--- config.mk ---
export PLATFORM = ihp-sg13g2
export DESIGN_NAME = uart_rx_fifo_flat
export DESIGN_NICKNAME = d
export VERILOG_FILES = /design/src/rtl/uart_rx_fifo_if.sv /design/src/rtl/uart_rx_fifo.sv /design/src/flat_wrapper.sv
export SDC_FILE = /design/constraint.sdc
export NUM_CORES = 1
export LEC_CHECK = 0
export BUFFER_PORTS_ARGS = -buffer_cell sg13g2_buf_2
export CAP_MARGIN = 20
export CORE_AREA = 20 20 244 247
export CTS_CLUSTER_SIZE = 5
export DETAILED_ROUTE_END_ITERATION = 8
export DIE_AREA = 0 0 264 267
export GPL_TIMING_DRIVEN = 0
export HOLD_SLACK_MARGIN = 0.03
export PLACE_DENSITY_LB_ADDON = 0.2
export SLEW_MARGIN = 20
export SYNTH_ARGS = -nofsm -noshare
export SYNTH_HDL_FRONTEND = slang
export SYNTH_SLANG_ARGS = --single-unit
export TNS_END_PERCENT = 30
--- constraint.sdc ---
create_clock -name i_clk -period 1.7 [get_ports i_clk]
set_clock_uncertainty 0.05 [all_clocks]
set_input_delay 0.255 -clock i_clk [delete_from_list [all_inputs] [get_ports i_clk]]
set_output_delay 0.255 -clock i_clk [all_outputs]
set_load 0.05 [all_outputs]
--- src/rtl/uart_rx_fifo_if.sv ---
// uart_rx_fifo_if
//   Receive-FIFO output port of uart_rx_fifo, presented as a valid/ready
//   stream plus an occupancy count.
//   master : the receiver side (drives data, flags, valid and level)
//   slave  : the consumer side (drives ready)
//   o_dout   head-of-FIFO data
//   o_error  head-of-FIFO flags, bit 1 framing error, bit 0 parity error
//   o_valid  FIFO non-empty
//   i_ready  consumer takes the head entry when o_valid & i_ready
//   o_level  current FIFO occupancy
interface uart_rx_fifo_if #(
    parameter int DATA_WIDTH = 8,
    parameter int FIFO_DEPTH = 16
);
    logic [DATA_WIDTH-1:0]         o_dout;
    logic [1:0]                    o_error;
    logic                          o_valid;
    logic                          i_ready;
    logic [$clog2(FIFO_DEPTH):0]   o_level;

    modport master (output o_dout, o_error, o_valid, o_level, input i_ready);
    modport slave  (input o_dout, o_error, o_valid, o_level, output i_ready);
endinterface

--- src/rtl/uart_rx_fifo.sv ---
// uart_rx_fifo
//   UART receiver with 16x oversampling, 3-sample majority vote per bit,
//   false-start rejection, optional parity, 1 or 2 stop bits, feeding a
//   synchronous receive FIFO with registered outputs.
//
// Ports
//   i_clk          system clock
//   i_rst          synchronous active-high reset
//   o_baud_x16_en  request to the baud generator to run the x16 tick
//   i_baud_x16     one-cycle x16 tick
//   i_RX           asynchronous serial line, idle high
//   rx_if          FIFO output stream (uart_rx_fifo_if.master)
//   o_overrun      1-cycle pulse: completed frame dropped, FIFO full
//   o_break        1-cycle pulse on break detection (0 without the macro)
//
// Configuration
//   UART_RX_BREAK_DET_EN  when defined, an all-zero frame (data, parity,
//   stop) is reported on o_break instead of being queued, and the receiver
//   waits for the line to return high before re-arming.
module uart_rx_fifo #(
    parameter int DATA_WIDTH = 8,
    parameter int PARITY     = 0,
    parameter int STOP_BITS  = 1,
    parameter int FIFO_DEPTH = 16
) (
    input  logic               i_clk,
    input  logic               i_rst,
    output logic               o_baud_x16_en,
    input  logic               i_baud_x16,
    input  logic               i_RX,
    uart_rx_fifo_if.master     rx_if,
    output logic               o_overrun,
    output logic               o_break
);
    localparam int AW = $clog2(FIFO_DEPTH);
    localparam int LW = AW + 1;
    localparam int EW = DATA_WIDTH + 2;

    localparam logic [3:0] BIT_LAST  = 4'(DATA_WIDTH - 1);
    localparam logic       STOP_LAST = 1'(STOP_BITS - 1);
    localparam logic       ODD_PAR   = (PARITY == 2);

    typedef enum logic [2:0] {
        S_IDLE, S_START, S_DATA, S_PARITY, S_STOP, S_BREAK_WAIT
    } state_t;

    // ---------------------------------------------------------------
    // Line synchroniser and falling-edge detect
    // ---------------------------------------------------------------
    logic rx_meta_q, rx_s_q, rx_prev_q;
    logic fall;

    assign fall = rx_prev_q & ~rx_s_q;

    // ---------------------------------------------------------------
    // Receiver state
    // ---------------------------------------------------------------
    state_t                 state_q, state_d;
    logic [3:0]             tick_q, tick_d;
    logic                   s7_q, s7_d, s8_q, s8_d;
    logic [3:0]             bit_idx_q, bit_idx_d;
    logic                   stop_idx_q, stop_idx_d;
    logic [DATA_WIDTH-1:0]  shreg_q, shreg_d;
    logic                   perr_q, perr_d;
    logic                   ferr_q, ferr_d;
    logic                   push_q, push_d;
    logic [EW-1:0]          push_ent_q, push_ent_d;
`ifdef UART_RX_BREAK_DET_EN
    logic                   zero_q, zero_d;
    logic                   brk_q, brk_d;
`endif

    logic at9, wrap, maj;

    assign at9  = i_baud_x16 && (tick_q == 4'd9);
    assign wrap = i_baud_x16 && (tick_q == 4'd15);
    // Samples at ticks 7 and 8 are held; tick 9 uses the live value.
    assign maj  = (s7_q & s8_q) | (s7_q & rx_s_q) | (s8_q & rx_s_q);

    assign o_baud_x16_en = (state_q != S_IDLE);

    always_comb begin
        state_d    = state_q;
        tick_d     = tick_q;
        s7_d       = s7_q;
        s8_d       = s8_q;
        bit_idx_d  = bit_idx_q;
        stop_idx_d = stop_idx_q;
        shreg_d    = shreg_q;
        perr_d     = perr_q;
        ferr_d     = ferr_q;
        push_d     = 1'b0;
        push_ent_d = push_ent_q;
`ifdef UART_RX_BREAK_DET_EN
        zero_d     = zero_q;
        brk_d      = 1'b0;
`endif
        if (state_q != S_IDLE && i_baud_x16) begin
            tick_d = tick_q + 4'd1;
            if (tick_q == 4'd7) s7_d = rx_s_q;
            if (tick_q == 4'd8) s8_d = rx_s_q;
        end

        case (state_q)
            S_IDLE: begin
                if (fall) begin
                    state_d    = S_START;
                    tick_d     = 4'd0;
                    bit_idx_d  = 4'd0;
                    stop_idx_d = 1'b0;
                    perr_d     = 1'b0;
                    ferr_d     = 1'b0;
`ifdef UART_RX_BREAK_DET_EN
                    zero_d     = 1'b1;
`endif
                end
            end
            S_START: begin
                // A glitch shorter than half a cell votes high: ignore it.
                if (at9 && maj)
                    state_d = S_IDLE;
                else if (wrap)
                    state_d = S_DATA;
            end
            S_DATA: begin
                if (at9) begin
                    shreg_d = {maj, shreg_q[DATA_WIDTH-1:1]};
`ifdef UART_RX_BREAK_DET_EN
                    zero_d  = zero_q & ~maj;
`endif
                end
                if (wrap) begin
                    if (bit_idx_q == BIT_LAST)
                        state_d = (PARITY != 0) ? S_PARITY : S_STOP;
                    else
                        bit_idx_d = bit_idx_q + 4'd1;
                end
            end
            S_PARITY: begin
                if (at9) begin
                    perr_d = (^shreg_q) ^ maj ^ ODD_PAR;
`ifdef UART_RX_BREAK_DET_EN
                    zero_d = zero_q & ~maj;
`endif
                end
                if (wrap)
                    state_d = S_STOP;
            end
            S_STOP: begin
                if (at9) begin
                    ferr_d = ferr_q | ~maj;
`ifdef UART_RX_BREAK_DET_EN
                    zero_d = zero_q & ~maj;
`endif
                    // Last stop cell completes on its mid-point so the
                    // next start edge can be caught without losing a cell.
                    if (stop_idx_q == STOP_LAST) begin
                        state_d = S_IDLE;
`ifdef UART_RX_BREAK_DET_EN
                        if (zero_q & ~maj) begin
                            brk_d   = 1'b1;
                            state_d = S_BREAK_WAIT;
                        end else begin
                            push_d     = 1'b1;
                            push_ent_d = {ferr_q | ~maj, perr_q, shreg_q};
                        end
`else
                        push_d     = 1'b1;
                        push_ent_d = {ferr_q | ~maj, perr_q, shreg_q};
`endif
                    end
                end
                if (wrap)
                    stop_idx_d = 1'b1;
            end
`ifdef UART_RX_BREAK_DET_EN
            S_BREAK_WAIT: begin
                if (rx_s_q)
                    state_d = S_IDLE;
            end
`endif
            default: state_d = S_IDLE;
        endcase
    end

    always_ff @(posedge i_clk) begin
        if (i_rst) begin
            rx_meta_q  <= 1'b1;
            rx_s_q     <= 1'b1;
            rx_prev_q  <= 1'b1;
            state_q    <= S_IDLE;
            tick_q     <= 4'd0;
            s7_q       <= 1'b1;
            s8_q       <= 1'b1;
            bit_idx_q  <= 4'd0;
            stop_idx_q <= 1'b0;
            shreg_q    <= '0;
            perr_q     <= 1'b0;
            ferr_q     <= 1'b0;
            push_q     <= 1'b0;
            push_ent_q <= '0;
        end else begin
            rx_meta_q  <= i_RX;
            rx_s_q     <= rx_meta_q;
            rx_prev_q  <= rx_s_q;
            state_q    <= state_d;
            tick_q     <= tick_d;
            s7_q       <= s7_d;
            s8_q       <= s8_d;
            bit_idx_q  <= bit_idx_d;
            stop_idx_q <= stop_idx_d;
            shreg_q    <= shreg_d;
            perr_q     <= perr_d;
            ferr_q     <= ferr_d;
            push_q     <= push_d;
            push_ent_q <= push_ent_d;
        end
    end

`ifdef UART_RX_BREAK_DET_EN
    always_ff @(posedge i_clk) begin
        if (i_rst) begin
            zero_q <= 1'b0;
            brk_q  <= 1'b0;
        end else begin
            zero_q <= zero_d;
            brk_q  <= brk_d;
        end
    end
    assign o_break = brk_q;
`else
    assign o_break = 1'b0;
`endif

    // ---------------------------------------------------------------
    // Receive FIFO
    // ---------------------------------------------------------------
    logic [EW-1:0]  mem_q [FIFO_DEPTH];
    logic [AW-1:0]  rd_ptr_q, rd_ptr_d, wr_ptr_q, wr_ptr_d;
    logic [LW-1:0]  count_q, count_d, remain;
    logic [EW-1:0]  head_q, head_d;
    logic           valid_q, valid_d;
    logic           overrun_q, overrun_d;
    logic           pop, full, push_ok;

    assign pop     = valid_q & rx_if.i_ready;
    assign full    = (count_q == LW'(FIFO_DEPTH));
    // A pop in the same cycle frees the slot a full FIFO needs.
    assign push_ok = push_q & (~full | pop);
    assign remain  = count_q - LW'(pop);

    always_comb begin
        overrun_d = push_q & full & ~pop;
        rd_ptr_d  = rd_ptr_q + AW'(pop);
        wr_ptr_d  = wr_ptr_q + AW'(push_ok);
        case ({push_ok, pop})
            2'b10:   count_d = count_q + LW'(1);
            2'b01:   count_d = count_q - LW'(1);
            default: count_d = count_q;
        endcase
        valid_d = (count_d != '0);
        // Output registers hold their value once the FIFO drains.
        head_d  = head_q;
        if (count_d != '0)
            head_d = (remain == '0) ? push_ent_q : mem_q[rd_ptr_d];
    end

    always_ff @(posedge i_clk) begin
        if (push_ok)
            mem_q[wr_ptr_q] <= push_ent_q;
    end

    always_ff @(posedge i_clk) begin
        if (i_rst) begin
            rd_ptr_q  <= '0;
            wr_ptr_q  <= '0;
            count_q   <= '0;
            head_q    <= '0;
            valid_q   <= 1'b0;
            overrun_q <= 1'b0;
        end else begin
            rd_ptr_q  <= rd_ptr_d;
            wr_ptr_q  <= wr_ptr_d;
            count_q   <= count_d;
            head_q    <= head_d;
            valid_q   <= valid_d;
            overrun_q <= overrun_d;
        end
    end

    assign rx_if.o_dout  = head_q[DATA_WIDTH-1:0];
    assign rx_if.o_error = head_q[EW-1:DATA_WIDTH];
    assign rx_if.o_valid = valid_q;
    assign rx_if.o_level = count_q;
    assign o_overrun     = overrun_q;

endmodule
--- src/flat_wrapper.sv ---
// flat-port wrapper written by rule: the top's interface ports become plain ports
module uart_rx_fifo_flat 
#(
    parameter int DATA_WIDTH = 8,
    parameter int PARITY     = 0,
    parameter int STOP_BITS  = 1,
    parameter int FIFO_DEPTH = 16
)
  (i_clk, i_rst, o_baud_x16_en, i_baud_x16, i_RX, o_overrun, o_break, rx_if_o_dout, rx_if_o_error, rx_if_o_valid, rx_if_o_level, rx_if_i_ready);
  uart_rx_fifo_if #(.DATA_WIDTH(DATA_WIDTH), .FIFO_DEPTH(FIFO_DEPTH)) rx_if_i ();
  input  logic i_clk;
  input  logic i_rst;
  output logic o_baud_x16_en;
  input  logic i_baud_x16;
  input  logic i_RX;
  output logic o_overrun;
  output logic o_break;
  output wire logic [$bits(rx_if_i.o_dout)-1:0] rx_if_o_dout;
  output wire logic [$bits(rx_if_i.o_error)-1:0] rx_if_o_error;
  output wire logic [$bits(rx_if_i.o_valid)-1:0] rx_if_o_valid;
  output wire logic [$bits(rx_if_i.o_level)-1:0] rx_if_o_level;
  input wire logic [$bits(rx_if_i.i_ready)-1:0] rx_if_i_ready;
  assign rx_if_o_dout = rx_if_i.o_dout;
  assign rx_if_o_error = rx_if_i.o_error;
  assign rx_if_o_valid = rx_if_i.o_valid;
  assign rx_if_o_level = rx_if_i.o_level;
  assign rx_if_i.i_ready = rx_if_i_ready;
  uart_rx_fifo #(.DATA_WIDTH(DATA_WIDTH), .PARITY(PARITY), .STOP_BITS(STOP_BITS), .FIFO_DEPTH(FIFO_DEPTH)) u_core (.i_clk(i_clk), .i_rst(i_rst), .o_baud_x16_en(o_baud_x16_en), .i_baud_x16(i_baud_x16), .i_RX(i_RX), .rx_if(rx_if_i), .o_overrun(o_overrun), .o_break(o_break));
endmodule
==> results.toml, run 1 <==
[place]
port_buffers = 21
routabilityCongestion = 0.4977
hpwlAfterDp_mm = 44.05
dp_slack_ns = -0.9645

[clock_network]
clockBufferDepth = 3
cts_buffers = 54
clock-sinks = 223
clk_latency_ns = 0.32
cts.clk_slew.worst_paths_ns = 0.02
cts_tree = "done"
htreeDepth = 3
root_buffer = "buf_8"

[worst_setup_path]
cp_max_fo = 8
cp_common_cell = "buf_16"
crit_chain = "nand2_2 > buf_8 > buf_16 > buf_16 > buf_16 > o21ai_1 > a21oi_1 > or2_1 > a221oi_1 > nor4_2 > o21ai_1"
cp-start-kind = "register"
cp_slowest_stage_delay_ns = 0.51
cp_top_family = "compound AO/OA/AOI/OAI gates"
criticalPathCategory = "reg -> reg"
worst_ep_required_time_ns = 1.83
critical_path_arrival_ns = 2.06
timing.critical_path.to_type = "register"
critPathSlowestCell = "a221oi_1"
critPathBufInv = 4

[route]
vias = 10868
via_per_inst = 6.246
drt-initial-drc-count = 746
drt_first_pass_iters = 5
drtAntennaViolNets = 0
routed_wl_mm = 58.26
route.detailed.drc = 0
routedWlPerCell_um = 33.48

[global_routing]
grt_pass1_vias = 10611
grt_max_degree = 9
grt_pass1_wl_mm = 83.87
grt_usage_pct = 10.62
grt-ovfl-total = 0
antenna_found_initial = 0

[sta]
holdWs_ns = 0.1730
finalSetupViolCount = 9
fmax_ghz = 0.5181
drv_fanout = 0
worst_pin_slew_ns = 0.6593
final_hold_viol_count = 0
rsz0062_at_grt = "true"
fin_ws_ns = -0.2301
maxSlewHeadroom_pct = 73.71
post-route-min-period_ns = 1.930
drv_slew = 0
finalCritPeriodShare_pct = 113.5

[final_layout]
multi_input_area_um2 = 10360
fin_nets = 1743
regArea_um2 = 10930
drive_above_1_share_pct = 16.03
num_antenna_cells = 0
area_growth_pct = 30.16
layout_common_cells = "tiehi (223), dfrbpq_1 (220), mux2_1 (183)"
layout_commonest_cell = "tiehi"
fillCellCount = 2616

[synthesis]
yosysSeqAreaShare_pct = 48.93
syn_area_um2 = 22330
synth.avg_cell_area_um2 = 17.39
synth_cells = 1284
ys.flop_type = "dfrbpq_1"
yosysUniqueCellTypes = 37
synth_seq_cells = 223
ys_warn_count = 1

[floorplan]
start_util_pct = 44.76
num_tap_cells = 0
die_h_um = 267
num_rows = 59
die_width_um = 264
die_area_um2 = 70490
coreArea_um2 = 49890
ios = 24

[run_status]
status = "finished, violations left"
violations = "setup timing"

[run]
drv_cap = 0

[power]
power_density_nw_per_um2 = 575.2
ir_worst_vdd_v = 0.007423
p_leak_nw = 1505
power_mw = 16.72

[hold_path]
hold_path.class = "in -> reg"
-- Yosys cell counts (15+ instances only) --
master / number / area share [%]
a21oi_1: 89 / 3.6
a22oi_1: 19 / 0.92
and2_1: 36 / 1.5
nand3_1: 42 / 1.7
buf_2: 53 / 2.2
nand2_1: 114 / 3.7
nand2b_1: 17 / 0.69
xnor2_1: 15 / 0.98
nor4_1: 18 / 0.88
a221oi_1: 25 / 1.6
o21ai_1: 109 / 4.4
buf_1: 73 / 2.4
nor2b_1: 22 / 0.89
or2_1: 36 / 1.5
dfrbpq_1: 223 / 49
mux2_1: 184 / 15
nor3_1: 33 / 1.3
nor2_1: 101 / 3.3
-- worst register-to-register path, delay by kind of cell (launching register included) --
kind,cells,stage delay [ns]
flops,1,0.22
simple gates,3,0.36
compound gates,4,0.85
buf+inv,4,0.32
-- state kept, by name, summed over array words and instances (netlist names), 3 cells and up --
| name | cells |
|---|---|
| u_core.shreg_q | 8 |
| u_core.mem_q | 160 |
| u_core.bit_idx_q | 4 |
| u_core.rd_ptr_q | 4 |
| u_core.wr_ptr_q | 4 |
| u_core.state_q | 3 |
| u_core.tick_q | 4 |
| u_core.head_q | 10 |
| u_core.rx_if.o_level | 5 |
| u_core.push_ent_q | 10 |
-- through the flow --
step / util (%) / std cells / cell area [µm²] / TNS (ns)
after floorplan: - / 1506 / 23940 / 0
after global placement: 48.37 / 1527 / 24130 / -5.691
after detailed placement: 49.87 / 1630 / 24880 / -34.39
after CTS: 57.02 / 1714 / 28450 / -0.7120
after global routing: 58.26 / 1740 / 29060 / -2.559
final: 58.26 / 1740 / 29060 / -1.361
-- path summary, 6_finish.rpt --
kind / from / slack (ns) / endpoint / depth (start not counted)
max: u_core.rx_if.o_valid / -0.23 / u_core.head_q[5] / 11
min: i_rst / 0.17 / u_core.rx_meta_q / 3
max reg2reg: u_core.rx_if.o_valid / -0.23 / u_core.head_q[5] / 11
min reg2reg: u_core.bit_idx_q[3] / 0.22 / u_core.bit_idx_q[3] / 2
-- report_power, final --
| part | switching, mW | internal [mW] |
|---|---|---|
| Clock | 1.91 | 4.46 |
| Combinational | 1.74 | 1.26 |
| Sequential | 0.0576 | 7.29 |
-- cell type report --
type	instances	area share [%]
flip-flops and latches	223	37.61
clock inverters	1	0.02497
multi-input cells	912	35.65
tie cells	224	5.594
inverters	11	0.2123
repair buffers	181	7.966
plain buffers	131	4.726
clock buffers	57	8.222
-- routing by layer --
layer	global-route usage [%]	wire length, µm	up-vias
Metal2	24.38	27910	5008
Metal5	0	98	-
Metal1	-	-	5335
Metal3	17.67	26580	514
Metal4	1.145	3672	11
-- cell families (layout without fill, tap and decap cells) --
| logic type | after synthesis | count (layout) | share of synthesized area (%) |
|---|---|---|---|
| flops | 223 | 223 | 48.93 |
| simple gates | 453 | 453 | 17.50 |
| compound gates | 250 | 250 | 11.06 |
| mux | 186 | 186 | 15.29 |
| buf+inv | 147 | 381 | 5.656 |
| other cells | 2 | 224 | 0.06501 |
| xor+xnor | 23 | 23 | 1.495 |
-- what timing repair did --
action	CTS	global route
cloned	0	0
hold buffers	0	1
pin swaps	47	43
gates resized for setup	175	75
setup buffers	30	27
endpoints found under the hold margin	0	1
setup endpoints to repair	147	137
Note: power is estimated with default switching activity, not from simulation.
==> run 2, diff against run 1 <==
--- a/config.mk
+++ b/config.mk
@@ -7,6 +7,8 @@
 export LEC_CHECK = 0
 export BUFFER_PORTS_ARGS = -buffer_cell sg13g2_buf_2
 export CAP_MARGIN = 20
+export CELL_PAD_IN_SITES_DETAIL_PLACEMENT = 1
+export CELL_PAD_IN_SITES_GLOBAL_PLACEMENT = 1
 export CORE_AREA = 20 20 244 247
 export CTS_CLUSTER_SIZE = 5
 export DETAILED_ROUTE_END_ITERATION = 8
==> run 2 against run 1 <==
The flow still finishes with violations (setup timing). Sequential share of layout area down 0.10 points. Via count is 2.1% higher. Sequential cell count unchanged. Count of clock-buffer cells in the layout unchanged. Utilization is 0.15 points higher. Highest routed layer unchanged.
==> results.toml, run 2 (same netlist as run 1, synthesis figures left out) <==
[final_layout]
finish.utilization_pct = 58.41
layout_common_cells = "tiehi (223), dfrbpq_1 (221), mux2_1 (183)"
reg_top3 = "u_core.mem_q (160), u_core.head_q (10), u_core.push_ent_q (10)"
layout_commonest_cell = "tiehi"
largest_register_ffs = 160
top_register = "u_core.mem_q"
drive_above_1_share_pct = 15.55
regArea_um2 = 10930
multi_input_area_um2 = 10340
num_antenna_cells = 0
fin_nets = 1739
fillCellCount = 3153
area_growth_pct = 30.49

[route]
drtAntennaViolNets = 0
drt-initial-drc-count = 709
route.detailed.drc = 0
vias = 11098
wl_metal2_mm = 31.18
routed_wl_mm = 63.66
drt_first_pass_iters = 4
wl_metal4_mm = 3.720
wl_metal3_mm = 28.30
via_per_inst = 6.393
routedWlPerCell_um = 36.67

[sta]
rsz0062_at_grt = "true"
fmax_ghz = 0.5325
post-route-min-period_ns = 1.878
fin_setup_tns_ns = -1.287
maxSlewHeadroom_pct = 74.40
final_hold_viol_count = 0
finalCritPeriodShare_pct = 110.5
holdWs_ns = 0.1637
drv_slew = 0
finalSetupViolCount = 11
drv_fanout = 0
worst_pin_slew_ns = 0.6419
fin_ws_ns = -0.1781

[power]
power_mw = 16.77
power_density_nw_per_um2 = 575.5
ir_worst_vdd_v = 0.007014
p_leak_nw = 1340

[global_routing]
grt_pass1_vias = 11242
antenna_found_initial = 0
grt-ovfl-total = 0
grt_usage_pct = 11.64
grt_max_degree = 9
grt_pass1_wl_mm = 91.64

[worst_setup_path]
timing.critical_path.to_type = "register"
cp_max_fo = 8
criticalPathCategory = "reg -> reg"
worst_ep_required_time_ns = 1.83
critical_path_arrival_ns = 2.01
cp-start-kind = "register"

[clock_network]
clk_latency_ns = 0.32
cts_tree = "done"
htreeDepth = 3
clock-sinks = 223
cts_buffers = 54
root_buffer = "buf_8"
cts.clk_slew.worst_paths_ns = 0.02
clockBufferDepth = 3

[run_status]
status = "finished, violations left"
violations = "setup timing"

[floorplan]
ios = 24
start_util_pct = 44.76
coreArea_um2 = 49890
die_width_um = 264
num_rows = 59
die_h_um = 267
die_area_um2 = 70490
num_tap_cells = 0

[place]
port_buffers = 21
routabilityCongestion = 0.5053
hpwlAfterDp_mm = 47.82

[run]
drv_cap = 0

[hold_path]
hold_path.class = "in -> reg"
==> run 2: report_power, final <==
part | switching (mW) | internal [mW] | total [mW]
registers | 0.0575 | 7.29 | 7.35
clock network | 1.96 | 4.46 | 6.41
logic | 1.76 | 1.25 | 3.01
==> run 2: final cells by class <==
cell class,instances,share of cell area (%)
plain buffers,132,4.870
clock buffers,57,8.202
clock inverters,1,0.02491
inverters,11,0.2304
multi-input cells,912,35.49
flip-flops and latches,223,37.51
tie cells,224,5.580
repair buffers,176,8.096
==> run 2: what timing repair did <==
action	in CTS	in global routing
resized for setup	202	55
endpoints found under the setup margin	149	137
hold buffers	1	0
pin swaps	45	37
gates cloned	0	0
setup buffers	34	23
hold endpoints to repair	1	0
==> run 2: metrics by stage <==
stage | std cells | area, µm² | setup WS [ns]
floorplan | 1506 | 23940 | 0.1328
global placement | 1527 | 24130 | -0.3985
detailed placement | 1630 | 24880 | -0.9551
CTS | 1717 | 28640 | -0.1735
global route | 1736 | 29140 | -0.2763
finish | 1736 | 29140 | -0.1781
==> run 2: worst paths after layout <==
| kind | depth (start not counted) | startpoint | slack [ns] | to |
|---|---|---|---|---|
| setup / recovery | 11 | u_core.rx_if.o_valid | -0.18 | u_core.head_q[5] |
| hold / removal | 3 | i_rst | 0.16 | u_core.rx_meta_q |
| setup reg to reg | 11 | u_core.rx_if.o_valid | -0.18 | u_core.head_q[5] |
| hold reg to reg | 2 | u_core.bit_idx_q[3] | 0.23 | u_core.bit_idx_q[3] |
==> run 2: critical path, stage by stage, from the launching register on <==
cell	delay [ns]
dfrbpq_2	0.22
nand2_2	0.10
buf_8	0.10
buf_16	0.08
buf_16	0.07
buf_16	0.07
o21ai_1	0.08
a21oi_1	0.07
or2_1	0.12
a221oi_1	0.49
nor4_2	0.14
o21ai_1	0.13
==> run 2: layer usage <==
| layer | vias to the layer above | share of wire (%) | track usage [%] |
|---|---|---|---|
| Metal3 | 453 | 44 | 18.70 |
| Metal5 | - | 0.72 | 0.1815 |
| Metal1 | 5350 | - | - |
| Metal4 | 25 | 5.8 | 0.7207 |
| Metal2 | 5270 | 49 | 27.86 |
==> run 3, diff against run 2 <==
==> constraint.sdc (replaced) <==
create_clock -name i_clk -period 1.7 [get_ports i_clk]
set_clock_uncertainty 0.05 [all_clocks]
set_input_delay 0.085 -clock i_clk [delete_from_list [all_inputs] [get_ports i_clk]]
set_output_delay 0.085 -clock i_clk [all_outputs]
set_load 0.05 [all_outputs]
==> run 3 against run 2 <==
The flow still finishes with violations (setup timing). Sequential cell count is the same. Fmax decreased by 0.24%. Cell count is 0.17% higher. Non-clock buffer count up 3. Highest routed layer unchanged.
==> results.toml, run 3 (same netlist as run 1, synthesis figures left out) <==
[worst_setup_path]
cp-start-kind = "register"
reg2reg_depth = 10
cp_max_fo = 8
worst_ep_required_time_ns = 1.83
timing.critical_path.to_type = "register"
critical_path_arrival_ns = 2.01
rr_startpoint = "u_core.rd_ptr_q[2]"
criticalPathCategory = "reg -> reg"
reg2reg_slack_ns = -0.18
r2r_end = "u_core.head_q[5]"

[sta]
holdWs_ns = 0.1805
rsz0062_at_grt = "true"
finalSetupViolCount = 11
fin_ws_ns = -0.1826
final_hold_viol_count = 0
drv_slew = 0
worst_pin_slew_ns = 0.6499
drv_fanout = 0
fmax_ghz = 0.5312
maxSlewHeadroom_pct = 74.08
post-route-min-period_ns = 1.883
fin_setup_tns_ns = -1.140
finalCritPeriodShare_pct = 110.7

[final_layout]
num_antenna_cells = 0
reg_top3 = "u_core.mem_q (160), u_core.head_q (10), u_core.push_ent_q (10)"
fillCellCount = 3151
layout_common_cells = "tiehi (223), dfrbpq_1 (221), mux2_1 (183)"
area_growth_pct = 30.71
fin_nets = 1742
design_area_um2 = 29180
drive_above_1_share_pct = 15.53
stdcell_count = 1739
largest_register_ffs = 160
top_register = "u_core.mem_q"
layout_commonest_cell = "tiehi"

[power]
power_mw = 16.76
power_density_nw_per_um2 = 574.4
ir_worst_vdd_v = 0.007024
p_int_mw = 13.00
switchingPower_mw = 3.762
seq_power_share_pct = 43.8
pwr-share-clk_pct = 38.2
p_leak_nw = 1337
p_comb_share_pct = 17.9
sw_frac_of_total_pct = 22.44

[run_status]
violations = "setup timing"
status = "finished, violations left"

[route]
wl_metal4_mm = 3.901
drt-initial-drc-count = 834
drt_first_pass_iters = 5
route.detailed.drc = 0
wl_metal2_mm = 31.08
via_per_inst = 6.384
wl_metal3_mm = 28.27
drtAntennaViolNets = 0
routed_wl_mm = 63.73
vias = 11101
routedWlPerCell_um = 36.65

[floorplan]
start_util_pct = 44.76
die_h_um = 267
die_width_um = 264
num_tap_cells = 0
coreArea_um2 = 49890
num_rows = 59
die_area_um2 = 70490
ios = 24

[place]
routabilityCongestion = 0.5053
port_buffers = 21
hpwlAfterDp_mm = 47.82
dp.cells = 1630
placed_cell_area_um2 = 24880

[hold_path]
min_to = "u_core.rd_ptr_q[0]"
whs_path_depth = 5
hp-start = "rx_if_i_ready"
hold_path.class = "in -> reg"

[run]
drv_cap = 0

[global_routing]
grt_pass1_vias = 11260
grt_pass1_wl_mm = 91.70
grt_max_degree = 9
grt-ovfl-total = 0
grt_usage_pct = 11.64
antenna_found_initial = 0

[clock_network]
cts_tree = "done"
clock-sinks = 223
cts_buffers = 54
htreeDepth = 3
cts.clk_slew.worst_paths_ns = 0.03
root_buffer = "buf_8"
clk_latency_ns = 0.32
clockBufferDepth = 3
==> run 3: area by class of cell <==
| cell class | instances | area [µm²] | share of cell area [%] |
|---|---|---|---|
| sequential | 223 | 10930 | 37.44 |
| multi-input combinational | 912 | 10340 | 35.43 |
| timing repair buffer | 179 | 2408 | 8.250 |
| clock buffer | 57 | 2390 | 8.188 |
| tie | 224 | 1626 | 5.570 |
| buffer | 132 | 1419 | 4.862 |
| inverter | 11 | 67.13 | 0.2300 |
| clock inverter | 1 | 7.258 | 0.02487 |
==> run 3: power by group through the flow <==
stage | clock network (mW) | logic, mW | registers (mW)
6_report | 6.41 | 3.00 | 7.35
5_1_grt | 6.65 | 3.25 | 7.36
4_1_cts | 6.42 | 2.78 | 7.35
3_5_place_dp | 0 | 2.39 | 7.40
3_3_place_gp | 0 | 2.23 | 7.40
2_1_floorplan | 0 | 1.43 | 7.53
==> run 3: worst max-delay path: stages (launching register included) <==
cell and delay, ns:
dfrbpq_2 0.19, buf_8 0.09, inv_1 0.06, buf_2 0.11
buf_4 0.14, a21oi_2 0.13, a21oi_1 0.13, o21ai_1 0.08
a221oi_1 0.47, nor4_2 0.14, o21ai_1 0.13
==> run 3: worst max path at each step <==
stage	slack [ns]	start	to	cells past startpoint
3_5_place_dp	-0.96	u_core.rd_ptr_q[0]	u_core.head_q[5]	12
3_3_place_gp	-0.39	u_core.rx_if.o_valid	u_core.head_q[4]	10
4_1_cts	-0.17	u_core.rd_ptr_q[0]	u_core.head_q[5]	12
5_1_grt	-0.28	u_core.rx_if.o_valid	u_core.head_q[5]	11
2_1_floorplan	0.13	u_core.rx_if.o_valid	u_core.head_q[1]	10
6_report	-0.18	u_core.rd_ptr_q[2]	u_core.head_q[5]	10
==> run 3: metrics by stage <==
step	setup WS [ns]	util [%]
floorplan	0.1328	-
global placement	-0.3869	48.37
finish	-0.1826	58.50
global route	-0.2763	58.50
CTS	-0.1735	57.52
detailed placement	-0.9551	49.87
==> run 3: metal layers <==
| layer | GRT usage, % | part of all wire, % |
|---|---|---|
| Metal2 | 27.89 | 49 |
| Metal3 | 18.70 | 44 |
| Metal4 | 0.7207 | 6.1 |
| Metal5 | 0.1815 | 0.75 |
==> run 3: timing repair <==
item | CTS | global route
endpoints found under the hold margin | 10 | 0
pin swaps | 45 | 37
setup buffers | 34 | 23
hold buffers | 4 | 0
gates resized for setup | 202 | 55
setup endpoints to repair | 149 | 137
